`src/rtl/cla16_mpadd_seq_pkg.sv`:
```
// Shared definitions for the multi-precision add/subtract sequencer:
// word width, FSM encodings and the whole-operand flag bundle.
package alu_pkg;

    localparam int WORD_W = 16;

    typedef logic [0:0] state_t;
    localparam state_t ST_FIRST = 1'b0;
    localparam state_t ST_MID   = 1'b1;

    typedef struct packed {
        logic cout;
        logic sign;
        logic zero;
        logic parity;
        logic ovf;
        logic err;
    } flags_t;

    function automatic logic word_parity(input logic [WORD_W-1:0] w);
        return ^w;
    endfunction

endpackage

```
`src/rtl/cla16_mpadd_seq_if.sv`:
```
// Operand-in / result-out streaming bundle for the multi-precision sequencer.
interface cla16_mpadd_seq_if;
    import alu_pkg::*;

    logic              in_valid;
    logic              in_ready;
    logic [WORD_W-1:0] in_a;
    logic [WORD_W-1:0] in_b;
    logic              in_sub;
    logic              in_last;

    logic              out_valid;
    logic              out_ready;
    logic [WORD_W-1:0] out_sum;
    logic              out_last;
    logic              out_cout;
    logic              out_sign;
    logic              out_zero;
    logic              out_parity;
    logic              out_ovf;
    logic              out_err;

    modport master (
        output in_valid, in_a, in_b, in_sub, in_last, out_ready,
        input  in_ready, out_valid, out_sum, out_last, out_cout,
               out_sign, out_zero, out_parity, out_ovf, out_err
    );

    modport slave (
        input  in_valid, in_a, in_b, in_sub, in_last, out_ready,
        output in_ready, out_valid, out_sum, out_last, out_cout,
               out_sign, out_zero, out_parity, out_ovf, out_err
    );

endinterface

```
`src/rtl/cla16_mpadd_seq_cla16.sv`:
```
// 16-bit carry-lookahead adder built from four 4-bit groups; purely combinational.
module cla16 (
    input  logic [15:0] i_a,
    input  logic [15:0] i_b,
    input  logic        i_cin,
    output logic [15:0] o_sum,
    output logic        o_cout,
    output logic        o_ovf
);

    logic [15:0] w_p;
    logic [15:0] w_g;
    logic [3:0]  w_gp;
    logic [3:0]  w_gg;
    logic [4:0]  w_cgrp;
    logic [16:0] w_cbit;

    assign w_p = i_a ^ i_b;
    assign w_g = i_a & i_b;

    // Group propagate/generate, then group carries and in-group bit carries
    always_comb begin
        w_gp   = 4'b0000;
        w_gg   = 4'b0000;
        w_cgrp = 5'b00000;
        w_cbit = 17'b0;
        w_cgrp[0] = i_cin;
        for (int k = 0; k < 4; k++) begin
            w_gp[k] = &w_p[4*k +: 4];
            w_gg[k] = w_g[4*k+3]
                    | (w_p[4*k+3] & w_g[4*k+2])
                    | (w_p[4*k+3] & w_p[4*k+2] & w_g[4*k+1])
                    | (w_p[4*k+3] & w_p[4*k+2] & w_p[4*k+1] & w_g[4*k]);
            w_cgrp[k+1] = w_gg[k] | (w_gp[k] & w_cgrp[k]);
        end
        for (int k = 0; k < 4; k++) begin
            w_cbit[4*k] = w_cgrp[k];
            for (int j = 0; j < 3; j++) begin
                w_cbit[4*k+j+1] = w_g[4*k+j] | (w_p[4*k+j] & w_cbit[4*k+j]);
            end
        end
        w_cbit[16] = w_cgrp[4];
    end

    assign o_sum  = w_p ^ w_cbit[15:0];
    assign o_cout = w_cbit[16];
    assign o_ovf  = w_cbit[16] ^ w_cbit[15];

endmodule

```
`src/rtl/cla16_mpadd_seq.sv`:
```
// Multi-precision add/subtract sequencer: streams 16-bit words LS-first through
// cla16, chains the carry and reports whole-operand flags on the last word.
module cla16_mpadd_seq
    import alu_pkg::*;
#(
    parameter int MAX_WORDS = 8,
    parameter int CW        = $clog2(MAX_WORDS)
) (
    input  logic              clk,
    input  logic              rst_n,
    cla16_mpadd_seq_if.slave  bus
);

    localparam logic [CW-1:0] LAST_IDX = CW'(MAX_WORDS - 1);

    state_t            r_state;
    logic [CW-1:0]     r_cnt;
    logic              r_carry;
    logic              r_sub;
    logic              r_zero_acc;
    logic              r_par_acc;

    logic              r_out_valid;
    logic [WORD_W-1:0] r_out_sum;
    logic              r_out_last;
    flags_t            r_flags;

    logic              w_in_ready;
    logic              w_accept;
    logic              w_first;
    logic              w_sub;
    logic [WORD_W-1:0] w_y;
    logic              w_cin;
    logic [WORD_W-1:0] w_sum;
    logic              w_cout;
    logic              w_ovf;
    logic [CW-1:0]     w_idx;
    logic              w_term;
    logic              w_end;
    logic              w_zero;
    logic              w_par;
    flags_t            w_flags;

    assign w_in_ready = !r_out_valid || bus.out_ready;
    assign w_accept   = bus.in_valid && w_in_ready;
    assign w_first    = (r_state == ST_FIRST);

    // Operation and incoming carry are latched from the first word only
    assign w_sub = w_first ? bus.in_sub : r_sub;
    assign w_y   = w_sub ? ~bus.in_b : bus.in_b;
    assign w_cin = w_first ? bus.in_sub : r_carry;

    cla16 u_cla16 (
        .i_a    (bus.in_a),
        .i_b    (w_y),
        .i_cin  (w_cin),
        .o_sum  (w_sum),
        .o_cout (w_cout),
        .o_ovf  (w_ovf)
    );

    // w_idx is the position of the current word within its transaction
    assign w_idx  = w_first ? {CW{1'b0}} : r_cnt;
    assign w_term = (w_idx == LAST_IDX);
    assign w_end  = bus.in_last || w_term;
    assign w_zero = (w_first ? 1'b1 : r_zero_acc) & (w_sum == {WORD_W{1'b0}});
    assign w_par  = (w_first ? 1'b0 : r_par_acc) ^ word_parity(w_sum);

    // Flag fields are only meaningful on the closing word of a transaction
    always_comb begin
        w_flags = '0;
        if (w_end) begin
            w_flags.cout   = w_cout;
            w_flags.sign   = w_sum[WORD_W-1];
            w_flags.zero   = w_zero;
            w_flags.parity = w_par;
            w_flags.ovf    = w_ovf;
            w_flags.err    = w_term && !bus.in_last;
        end else begin
            w_flags = '0;
        end
    end

    // Transaction state: FSM, word counter, carry chain and sticky accumulators
    always_ff @(posedge clk or negedge rst_n) begin
        if (!rst_n) begin
            r_state    <= ST_FIRST;
            r_cnt      <= {CW{1'b0}};
            r_carry    <= 1'b0;
            r_sub      <= 1'b0;
            r_zero_acc <= 1'b1;
            r_par_acc  <= 1'b0;
        end else if (w_accept) begin
            r_state    <= w_end ? ST_FIRST : ST_MID;
            r_cnt      <= w_idx + CW'(1'b1);
            r_carry    <= w_cout;
            r_sub      <= w_sub;
            r_zero_acc <= w_zero;
            r_par_acc  <= w_par;
        end
    end

    // Single output stage; holds while the sink stalls
    always_ff @(posedge clk or negedge rst_n) begin
        if (!rst_n) begin
            r_out_valid <= 1'b0;
            r_out_sum   <= {WORD_W{1'b0}};
            r_out_last  <= 1'b0;
            r_flags     <= '0;
        end else if (w_accept) begin
            r_out_valid <= 1'b1;
            r_out_sum   <= w_sum;
            r_out_last  <= w_end;
            r_flags     <= w_flags;
        end else if (bus.out_ready) begin
            r_out_valid <= 1'b0;
        end
    end

    assign bus.in_ready   = w_in_ready;
    assign bus.out_valid  = r_out_valid;
    assign bus.out_sum    = r_out_sum;
    assign bus.out_last   = r_out_last;
    assign bus.out_cout   = r_flags.cout;
    assign bus.out_sign   = r_flags.sign;
    assign bus.out_zero   = r_flags.zero;
    assign bus.out_parity = r_flags.parity;
    assign bus.out_ovf    = r_flags.ovf;
    assign bus.out_err    = r_flags.err;

endmodule

```
`src/flat_wrapper.sv`:
```
// flat-port wrapper written by rule: the top's interface ports become plain ports
module cla16_mpadd_seq_flat import alu_pkg::*;
#(
    parameter int MAX_WORDS = 8,
    parameter int CW        = $clog2(MAX_WORDS)
)
  (clk, rst_n, bus_in_valid, bus_in_a, bus_in_b, bus_in_sub, bus_in_last, bus_out_ready, bus_in_ready, bus_out_valid, bus_out_sum, bus_out_last, bus_out_cout, bus_out_sign, bus_out_zero, bus_out_parity, bus_out_ovf, bus_out_err);
  cla16_mpadd_seq_if bus_i ();
  input  logic clk;
  input  logic rst_n;
  input wire logic [$bits(bus_i.in_valid)-1:0] bus_in_valid;
  input wire logic [$bits(bus_i.in_a)-1:0] bus_in_a;
  input wire logic [$bits(bus_i.in_b)-1:0] bus_in_b;
  input wire logic [$bits(bus_i.in_sub)-1:0] bus_in_sub;
  input wire logic [$bits(bus_i.in_last)-1:0] bus_in_last;
  input wire logic [$bits(bus_i.out_ready)-1:0] bus_out_ready;
  output wire logic [$bits(bus_i.in_ready)-1:0] bus_in_ready;
  output wire logic [$bits(bus_i.out_valid)-1:0] bus_out_valid;
  output wire logic [$bits(bus_i.out_sum)-1:0] bus_out_sum;
  output wire logic [$bits(bus_i.out_last)-1:0] bus_out_last;
  output wire logic [$bits(bus_i.out_cout)-1:0] bus_out_cout;
  output wire logic [$bits(bus_i.out_sign)-1:0] bus_out_sign;
  output wire logic [$bits(bus_i.out_zero)-1:0] bus_out_zero;
  output wire logic [$bits(bus_i.out_parity)-1:0] bus_out_parity;
  output wire logic [$bits(bus_i.out_ovf)-1:0] bus_out_ovf;
  output wire logic [$bits(bus_i.out_err)-1:0] bus_out_err;
  assign bus_i.in_valid = bus_in_valid;
  assign bus_i.in_a = bus_in_a;
  assign bus_i.in_b = bus_in_b;
  assign bus_i.in_sub = bus_in_sub;
  assign bus_i.in_last = bus_in_last;
  assign bus_i.out_ready = bus_out_ready;
  assign bus_in_ready = bus_i.in_ready;
  assign bus_out_valid = bus_i.out_valid;
  assign bus_out_sum = bus_i.out_sum;
  assign bus_out_last = bus_i.out_last;
  assign bus_out_cout = bus_i.out_cout;
  assign bus_out_sign = bus_i.out_sign;
  assign bus_out_zero = bus_i.out_zero;
  assign bus_out_parity = bus_i.out_parity;
  assign bus_out_ovf = bus_i.out_ovf;
  assign bus_out_err = bus_i.out_err;
  cla16_mpadd_seq #(.MAX_WORDS(MAX_WORDS), .CW(CW)) u_core (.clk(clk), .rst_n(rst_n), .bus(bus_i));
endmodule
```
`config.mk`:
```
export PLATFORM = asap7
export DESIGN_NAME = cla16_mpadd_seq_flat
export DESIGN_NICKNAME = d
export VERILOG_FILES = /design/src/rtl/cla16_mpadd_seq_pkg.sv /design/src/rtl/cla16_mpadd_seq_if.sv /design/src/rtl/cla16_mpadd_seq_cla16.sv /design/src/rtl/cla16_mpadd_seq.sv /design/src/flat_wrapper.sv
export SDC_FILE = /design/constraint.sdc
export NUM_CORES = 1
export LEC_CHECK = 0
export BUFFER_PORTS_ARGS = -buffer_cell BUFx2_ASAP7_75t_R
export CORE_MARGIN = 2.5
export CORE_UTILIZATION = 55
export CORNER = WC
export DETAILED_ROUTE_END_ITERATION = 7
export PLACE_DENSITY = 0.85
export SLEW_MARGIN = 20
export SYNTH_ARGS = -nofsm -noshare
export SYNTH_HDL_FRONTEND = slang
export SYNTH_SLANG_ARGS = --single-unit
export TNS_END_PERCENT = 10
```
`constraint.sdc`:
```
# times in ps, capacitances in fF
create_clock -name clk -period 1350 [get_ports clk]
set_input_delay 135 -clock clk [delete_from_list [all_inputs] [get_ports clk]]
set_output_delay 135 -clock clk [all_outputs]
set_load 1 [all_outputs]
```
==> summary.txt, run 1 <==
area leader, netlist: DFFASRHQNx1
Seq/Total Area, Yosys: 29.9%
f_max: 789 MHz
top cell type's share of synthesized area: 29.9%
startpoint class of the critical path: register
Syn Area/Cell: 0.130 um2
Post-CTS Setup Bufs: 0
GPL Wtd Cong: 0.558
clock buffer depth: 2
Syn-to-layout area delta: 18.5%
WP buf/inv: 0
Syn Inst Count: 312
worst r2r src: u_core.r_state
worst-margin pin slew: 218 ps
GRT Total Usage: 5.70%
area occupied by multi-input gates: 25.0 um2
Levels on crit path: 20
worst path required time: 1399 ps
worst skew pair latency: 76 ps
Ant. Diodes: 0
Final Skew: 7.37 ps
post_cts resized: 0
Initial DRC Count: 107
r2r worst-path depth: 20
Setup TNS Final: 0 ps
outcome: completed
min Tclk post-route: 1267 ps
unrepaired setup endpoints after global routing: false
clk sinks: 32
CP endpoint: u_core.bus.out_parity
Crit Reg-Reg Endpoint: u_core.bus.out_parity
Vert. Die Dim: 13.6 um
H-Tree Depth: 2
total leakage power: 0.422 uW
Fill cells: 399
first-pass GRT wire length: 1380 um
Residual DRC: 0
M4 wire length: 115 um
worst hold-check path type: reg -> reg
TritonCTS clock tree: built
top cells by area, synth: DFFASRHQNx1 (30%), XNOR2x2 (10%), AO21x1 (6.2%), FAx1 (6.0%), INVx1 (6.0%)
synth unique cells: 37
#FFs+latches synth: 32
slowest stage delay, CP: 137 ps
Antenna Nets Post-Route: 0
Worst Path Arrival: 1316 ps
WL per Instance: 1.85 um
global route overflow: 0
area of the mapped netlist: 40.6 um2
Max-slew headroom: 31.9%
via count: 3,002
crit path cell chain: NAND2x2 -> AND2x2 -> XNOR2x2 -> FAx1 -> NAND2x1 -> AO33x2 -> OA211x2 -> OA22x2 -> OAI21x1 -> AND3x1 -> FAx1 -> FAx1 -> FAx1 -> XNOR2x2 -> XNOR2x2 -> XNOR2x2 -> XNOR2x2 -> NAND3x1 -> AO211x2 -> AO32x1
wire length on M2: 286 um
M3 routed WL: 420 um
Setup crit start: u_core.r_state
final setup vio count: 0
final period utilization: 93.9%
register area: 12.1 um2
max-cap viol count: 0
initial cell density of the core: 56.9%
Post-CTS Hold Buffers: 0
pwr dens: 4220 nW/um2
peak supply drop: 2.26 mV
Worst setup EP type: register
Via density: 6.44
CTS Root Cell: BUFx2
vias in the first global route: 2,882
PortBufs: 62
CP max FO: 12
HPWL after detailed placement: 750 um
Final Hold Slack: 81.3 ps
die area: 185 um2
CTS buffer count: 5
crit-path most repeated cell: XNOR2x2
kind of critical path: reg -> reg
pin count of the biggest net entering global routing: 33
Final Max Slew Viols: 0
chip width: 13.6 um
final-stage net count: 453
Core ar.: 71.4 um2
I/O pin total: 63
Rows: 31
final WL: 863 um
synth warn: 1
register-to-register setup slack: 83 ps
Initial DRT Pass Iterations: 3
share of cells above drive strength 1: 38.1%
Final Hold Viols: 0
Worst-path clk slew: 51 ps
Largest delay share family, worst path: adder cells
Worst path slowest cell: DFFASRHQNx1
[final cells by class]
class | count | share of cell area (%)
timing repair buffer | 64 | 9.69
inverter | 56 | 5.09
tie | 32 | 2.91
clock inverter | 1 | 0.151
sequential | 32 | 25.2
clock buffer | 7 | 1.33
multi-input combinational | 212 | 51.9
tap | 62 | 3.76
[placed cells by master, fill, tap and decap left out, types with 2 or more instances in the layout]
cell type,n
OR3x1,12
AO21x2,2
AO21x1,29
TIEHIx1,32
BUFx2,70
INVx1,56
AOI21x1,6
XNOR2x2,26
OR5x1,2
OR3x2,2
DFFASRHQNx1,32
XOR2x2,6
OA21x2,12
AND2x2,12
AO32x1,4
OA211x2,7
AND3x1,23
FAx1,12
AO211x2,4
NAND3x1,2
AO22x1,3
NAND2x1,11
OR2x2,3
NOR2x1,11
OAI21x1,10
OR4x1,4
[power by group]
group / internal [uW] / total, uW / switching (uW)
logic: 84.7 / 153 / 68.0
registers: 32.3 / 36.4 / 4.04
clock network: 6.19 / 13.7 / 7.48
[per-stage QoR]
step | instance area (um2) | cells | total power, uW | util, % | setup WS, ps
after floorplan | 42.0 | 343 | 172 | - | 79.5
after global placement | 47.4 | 458 | 187 | 66.4 | 85.8
after detailed placement | 47.4 | 458 | 190 | 66.4 | 65.3
after CTS | 48.1 | 466 | 204 | 67.4 | 78.7
after global routing | 48.1 | 466 | 212 | 67.4 | 34.5
final | 48.1 | 466 | 203 | 67.4 | 82.6
[how the worst min path moves through the flow]
stage	from	end	slack (ps)	depth (start not counted)
after detailed placement	u_core.bus.out_err	u_core.bus.out_err	83	1
after floorplan	u_core.bus.out_err	u_core.bus.out_err	79	1
after global routing	bus_in_last	u_core.bus.out_err	85	3
after CTS	u_core.bus.out_err	u_core.bus.out_err	82	1
final	u_core.bus.out_err	u_core.bus.out_err	81	1
after global placement	u_core.bus.out_err	u_core.bus.out_err	82	1
[synth_stat cells]
master       number
AO222x2           1
BUFx3             2
MAJx2             1
NAND2x2           1
OR2x6             1
OR5x1             2
AO22x1            3
DFFASRHQNx1      32
OA222x2           1
AO21x1           29
OR3x2             2
AO21x2            2
XNOR2x2          26
AO31x2            1
OR3x1            12
AO32x1            4
NOR2x1           11
OA211x2           7
OAI22x1           1
BUFx2             8
OA21x2           12
FAx1             12
TIEHIx1           1
OA22x2            1
AND3x1           23
INVx1            56
OR2x2             3
OAI21x1          10
AOI21x1           6
BUFx12f           1
AND2x2           12
XOR2x2            6
OR4x1             4
AO33x2            1
NAND2x1          11
AO211x2           4
NAND3x1           2
[state kept, by name, indices dropped and copies added (netlist names)]
| signal | count |
|---|---|
| u_core.bus.out_last | 1 |
| u_core.bus.out_zero | 1 |
| u_core.r_sub | 1 |
| u_core.bus.out_sum | 16 |
| u_core.r_state | 1 |
| u_core.r_cnt | 3 |
| u_core.r_zero_acc | 1 |
| u_core.r_par_acc | 1 |
| u_core.bus.out_sign | 1 |
| u_core.bus.out_parity | 1 |
| u_core.bus.out_ovf | 1 |
| u_core.bus.out_err | 1 |
| u_core.bus.out_valid | 1 |
| u_core.r_carry | 1 |
| u_core.bus.out_cout | 1 |
[metal layers]
| layer | track usage [%] | part of all wire [%] | up-vias |
|---|---|---|---|
| M7 | 0 | 0 | - |
| M6 | 0 | 0 | 0 |
| M1 | - | - | 1164 |
| M2 | 11.8 | 33 | 1611 |
| M5 | 1.66 | 4.6 | 0 |
| M4 | 2.90 | 13 | 39 |
| M3 | 11.4 | 49 | 188 |
[cell families (layout without fill, tap and decap cells)]
logic type | Yosys count | count (layout) | synth area share [%]
other | 1 | 32 | 0.108
AND/OR/NAND/NOR | 84 | 84 | 19.2
flip-flops | 32 | 32 | 29.9
XOR/XNOR | 32 | 32 | 12.6
adder cells (fa/ha/maj) | 13 | 13 | 6.36
buffers and inverters | 67 | 128 | 8.55
AO/OA/AOI/OAI | 83 | 83 | 23.3
No activity file was read; power rests on OpenSTA's default activity.
==> inputs of run 2 (changes only) <==
CELL_PAD_IN_SITES_DETAIL_PLACEMENT = 0   (was default)
CELL_PAD_IN_SITES_GLOBAL_PLACEMENT = 1   (was default)
CORE_MARGIN = 1.5   (was 2.5)
CORE_UTILIZATION = 44   (was 55)
PLACE_DENSITY = 0.86   (was 0.85)
==> run 2 against run 1 <==
Against the previous run: via count is 1.7% higher; sequential share of layout area is 0.16 points lower; register-to-register slack got worse by 11 ps; first-iteration DRC count decreased by 58%; critical endpoint unchanged; non-clock buffer count stayed put.
==> summary.txt, run 2 (synthesis gave the netlist of run 1 again) <==
share of cells above drive strength 1: 38.1%
GR Util M4: 2.06%
Worst Path Arrival: 1329 ps
busiest grt layer: M2
Max-slew headroom: 31.5%
f_max: 782 MHz
CP max FO: 12
Largest delay share family, worst path: adder cells
worst hold-check path type: reg -> reg
final WL: 831 um
placement-stage cell area: 47.6 um2
max reg flops: 16
total leakage power: 0.423 uW
Syn-to-layout area delta: 19.3%
crit-path most repeated cell: XNOR2x2
HPWL after detailed placement: 703 um
clk sinks: 32
Setup TNS Final: 0 ps
initial cell density of the core: 45.0%
final period utilization: 94.7%
Residual DRC: 0
commonest non-fill, non-tap cell in the layout: BUFx2
Via density: 6.44
crit path cell chain: NAND2x2 -> AND2x2 -> XNOR2x2 -> FAx1 -> NAND2x1 -> AO33x2 -> OA211x2 -> OA22x2 -> OAI21x1 -> AND3x1 -> FAx1 -> FAx1 -> FAx1 -> XNOR2x2 -> XNOR2x2 -> XNOR2x2 -> XNOR2x2 -> NAND3x1 -> AO211x2 -> AO32x1
Worst setup EP type: register
max-cap viol count: 0
final setup vio count: 0
die area: 159 um2
Final Skew: 9.62 ps
TritonCTS clock tree: built
startpoint class of the critical path: register
Post-CTS Setup Bufs: 0
M3 Resource Use GR: 12.2%
wire length on M2: 336 um
PortBufs: 62
M4 wire length: 77 um
Ant. Diodes: 0
worst-margin pin slew: 219 ps
via count: 3,052
unrepaired setup endpoints after global routing: false
worst path required time: 1400 ps
M3 routed WL: 382 um
vias in the first global route: 2,871
I/O pin total: 63
design area: 48.4 um2
CTS Root Cell: BUFx2
M2 Usage GRT: 14.8%
H-Tree Depth: 2
Vert. Die Dim: 12.6 um
worst skew pair latency: 78 ps
outcome: completed
final-stage net count: 453
chip width: 12.6 um
CTS buffer count: 5
GPL Wtd Cong: 0.529
GRT Total Usage: 6.40%
Rows: 35
Antenna Nets Post-Route: 0
Initial DRC Count: 45
clock buffer depth: 2
Worst-path clk slew: 51 ps
Final Max Slew Viols: 0
Worst path slowest cell: DFFASRHQNx1
most frequent cells in the layout: BUFx2 (69), INVx1 (56), DFFASRHQNx1 (32), TIEHIx1 (32), AO21x1 (29)
kind of critical path: reg -> reg
placed cells: 466
WL per Instance: 1.75 um
Final Hold Viols: 0
min Tclk post-route: 1278 ps
post_cts resized: 0
global route overflow: 0
slowest stage delay, CP: 138 ps
peak supply drop: 1.43 mV
Post-Layout Cell Count: 474
Final Util: 53.6%
Core ar.: 90.3 um2
pin count of the biggest net entering global routing: 33
pwr dens: 4200 nW/um2
Post-CTS Hold Buffers: 0
first-pass GRT wire length: 1360 um
WP buf/inv: 0
Overall Power: 203 uW
Initial DRT Pass Iterations: 4
[run 2: metrics by stage]
step / worst slack (ps) / hold slack, ps
after floorplan: 79.5 / 79.0
after global placement: 82.3 / 82.2
after detailed placement: 59.9 / 84.2
after CTS: 71.1 / 81.4
after global routing: 33.2 / 78.7
final: 71.6 / 81.8
[run 2: worst register-to-register path: cells and delay by family, from the launching register on]
kind,cells,stage delay [ps]
AND/OR/NAND/NOR,5,231
adder cells (fa/ha/maj),4,318
flip-flops,1,138
AO/OA/AOI/OAI,6,266
XOR/XNOR,5,297
[run 2: cell type report]
| class | count | area, um2 |
|---|---|---|
| clock inverter | 1 | 0.0729 |
| multi-input combinational | 212 | 25.0 |
| timing repair buffer | 64 | 4.67 |
| clock buffer | 7 | 0.714 |
| inverter | 56 | 2.45 |
| sequential | 32 | 12.1 |
| tie | 32 | 1.40 |
| fill | 526 | 41.9 |
| tap | 70 | 2.04 |
[run 2: path summary, 6_finish.rpt]
| path | start | slack, ps | endpoint | depth (start not counted) |
|---|---|---|---|---|
| worst max-delay path | u_core.r_state | 72 | u_core.bus.out_parity | 20 |
| worst min-delay path | u_core.bus.out_err | 82 | u_core.bus.out_err | 1 |
| worst max register to register | u_core.r_state | 72 | u_core.bus.out_parity | 20 |
| worst min register to register | u_core.bus.out_err | 82 | u_core.bus.out_err | 1 |
| max in group asynchronous | rst_n | 1159 | u_core.r_zero_acc | 1 |
| min in group asynchronous | rst_n | 93 | u_core.bus.out_sum[14] | 1 |
[run 2: report_power, final]
group	total, uW	internal (uW)	switching, uW
logic	152	84.7	67.1
registers	36.6	32.3	4.20
clock network	14.6	7.08	7.55
total	203	124	78.9
[run 2: per-layer routing]
metal | vias up | share of wire, %
M7 | - | 0
M6 | 0 | 0
M5 | 0 | 4.2
M4 | 31 | 9.3
M3 | 164 | 46
M2 | 1692 | 40
M1 | 1165 | -
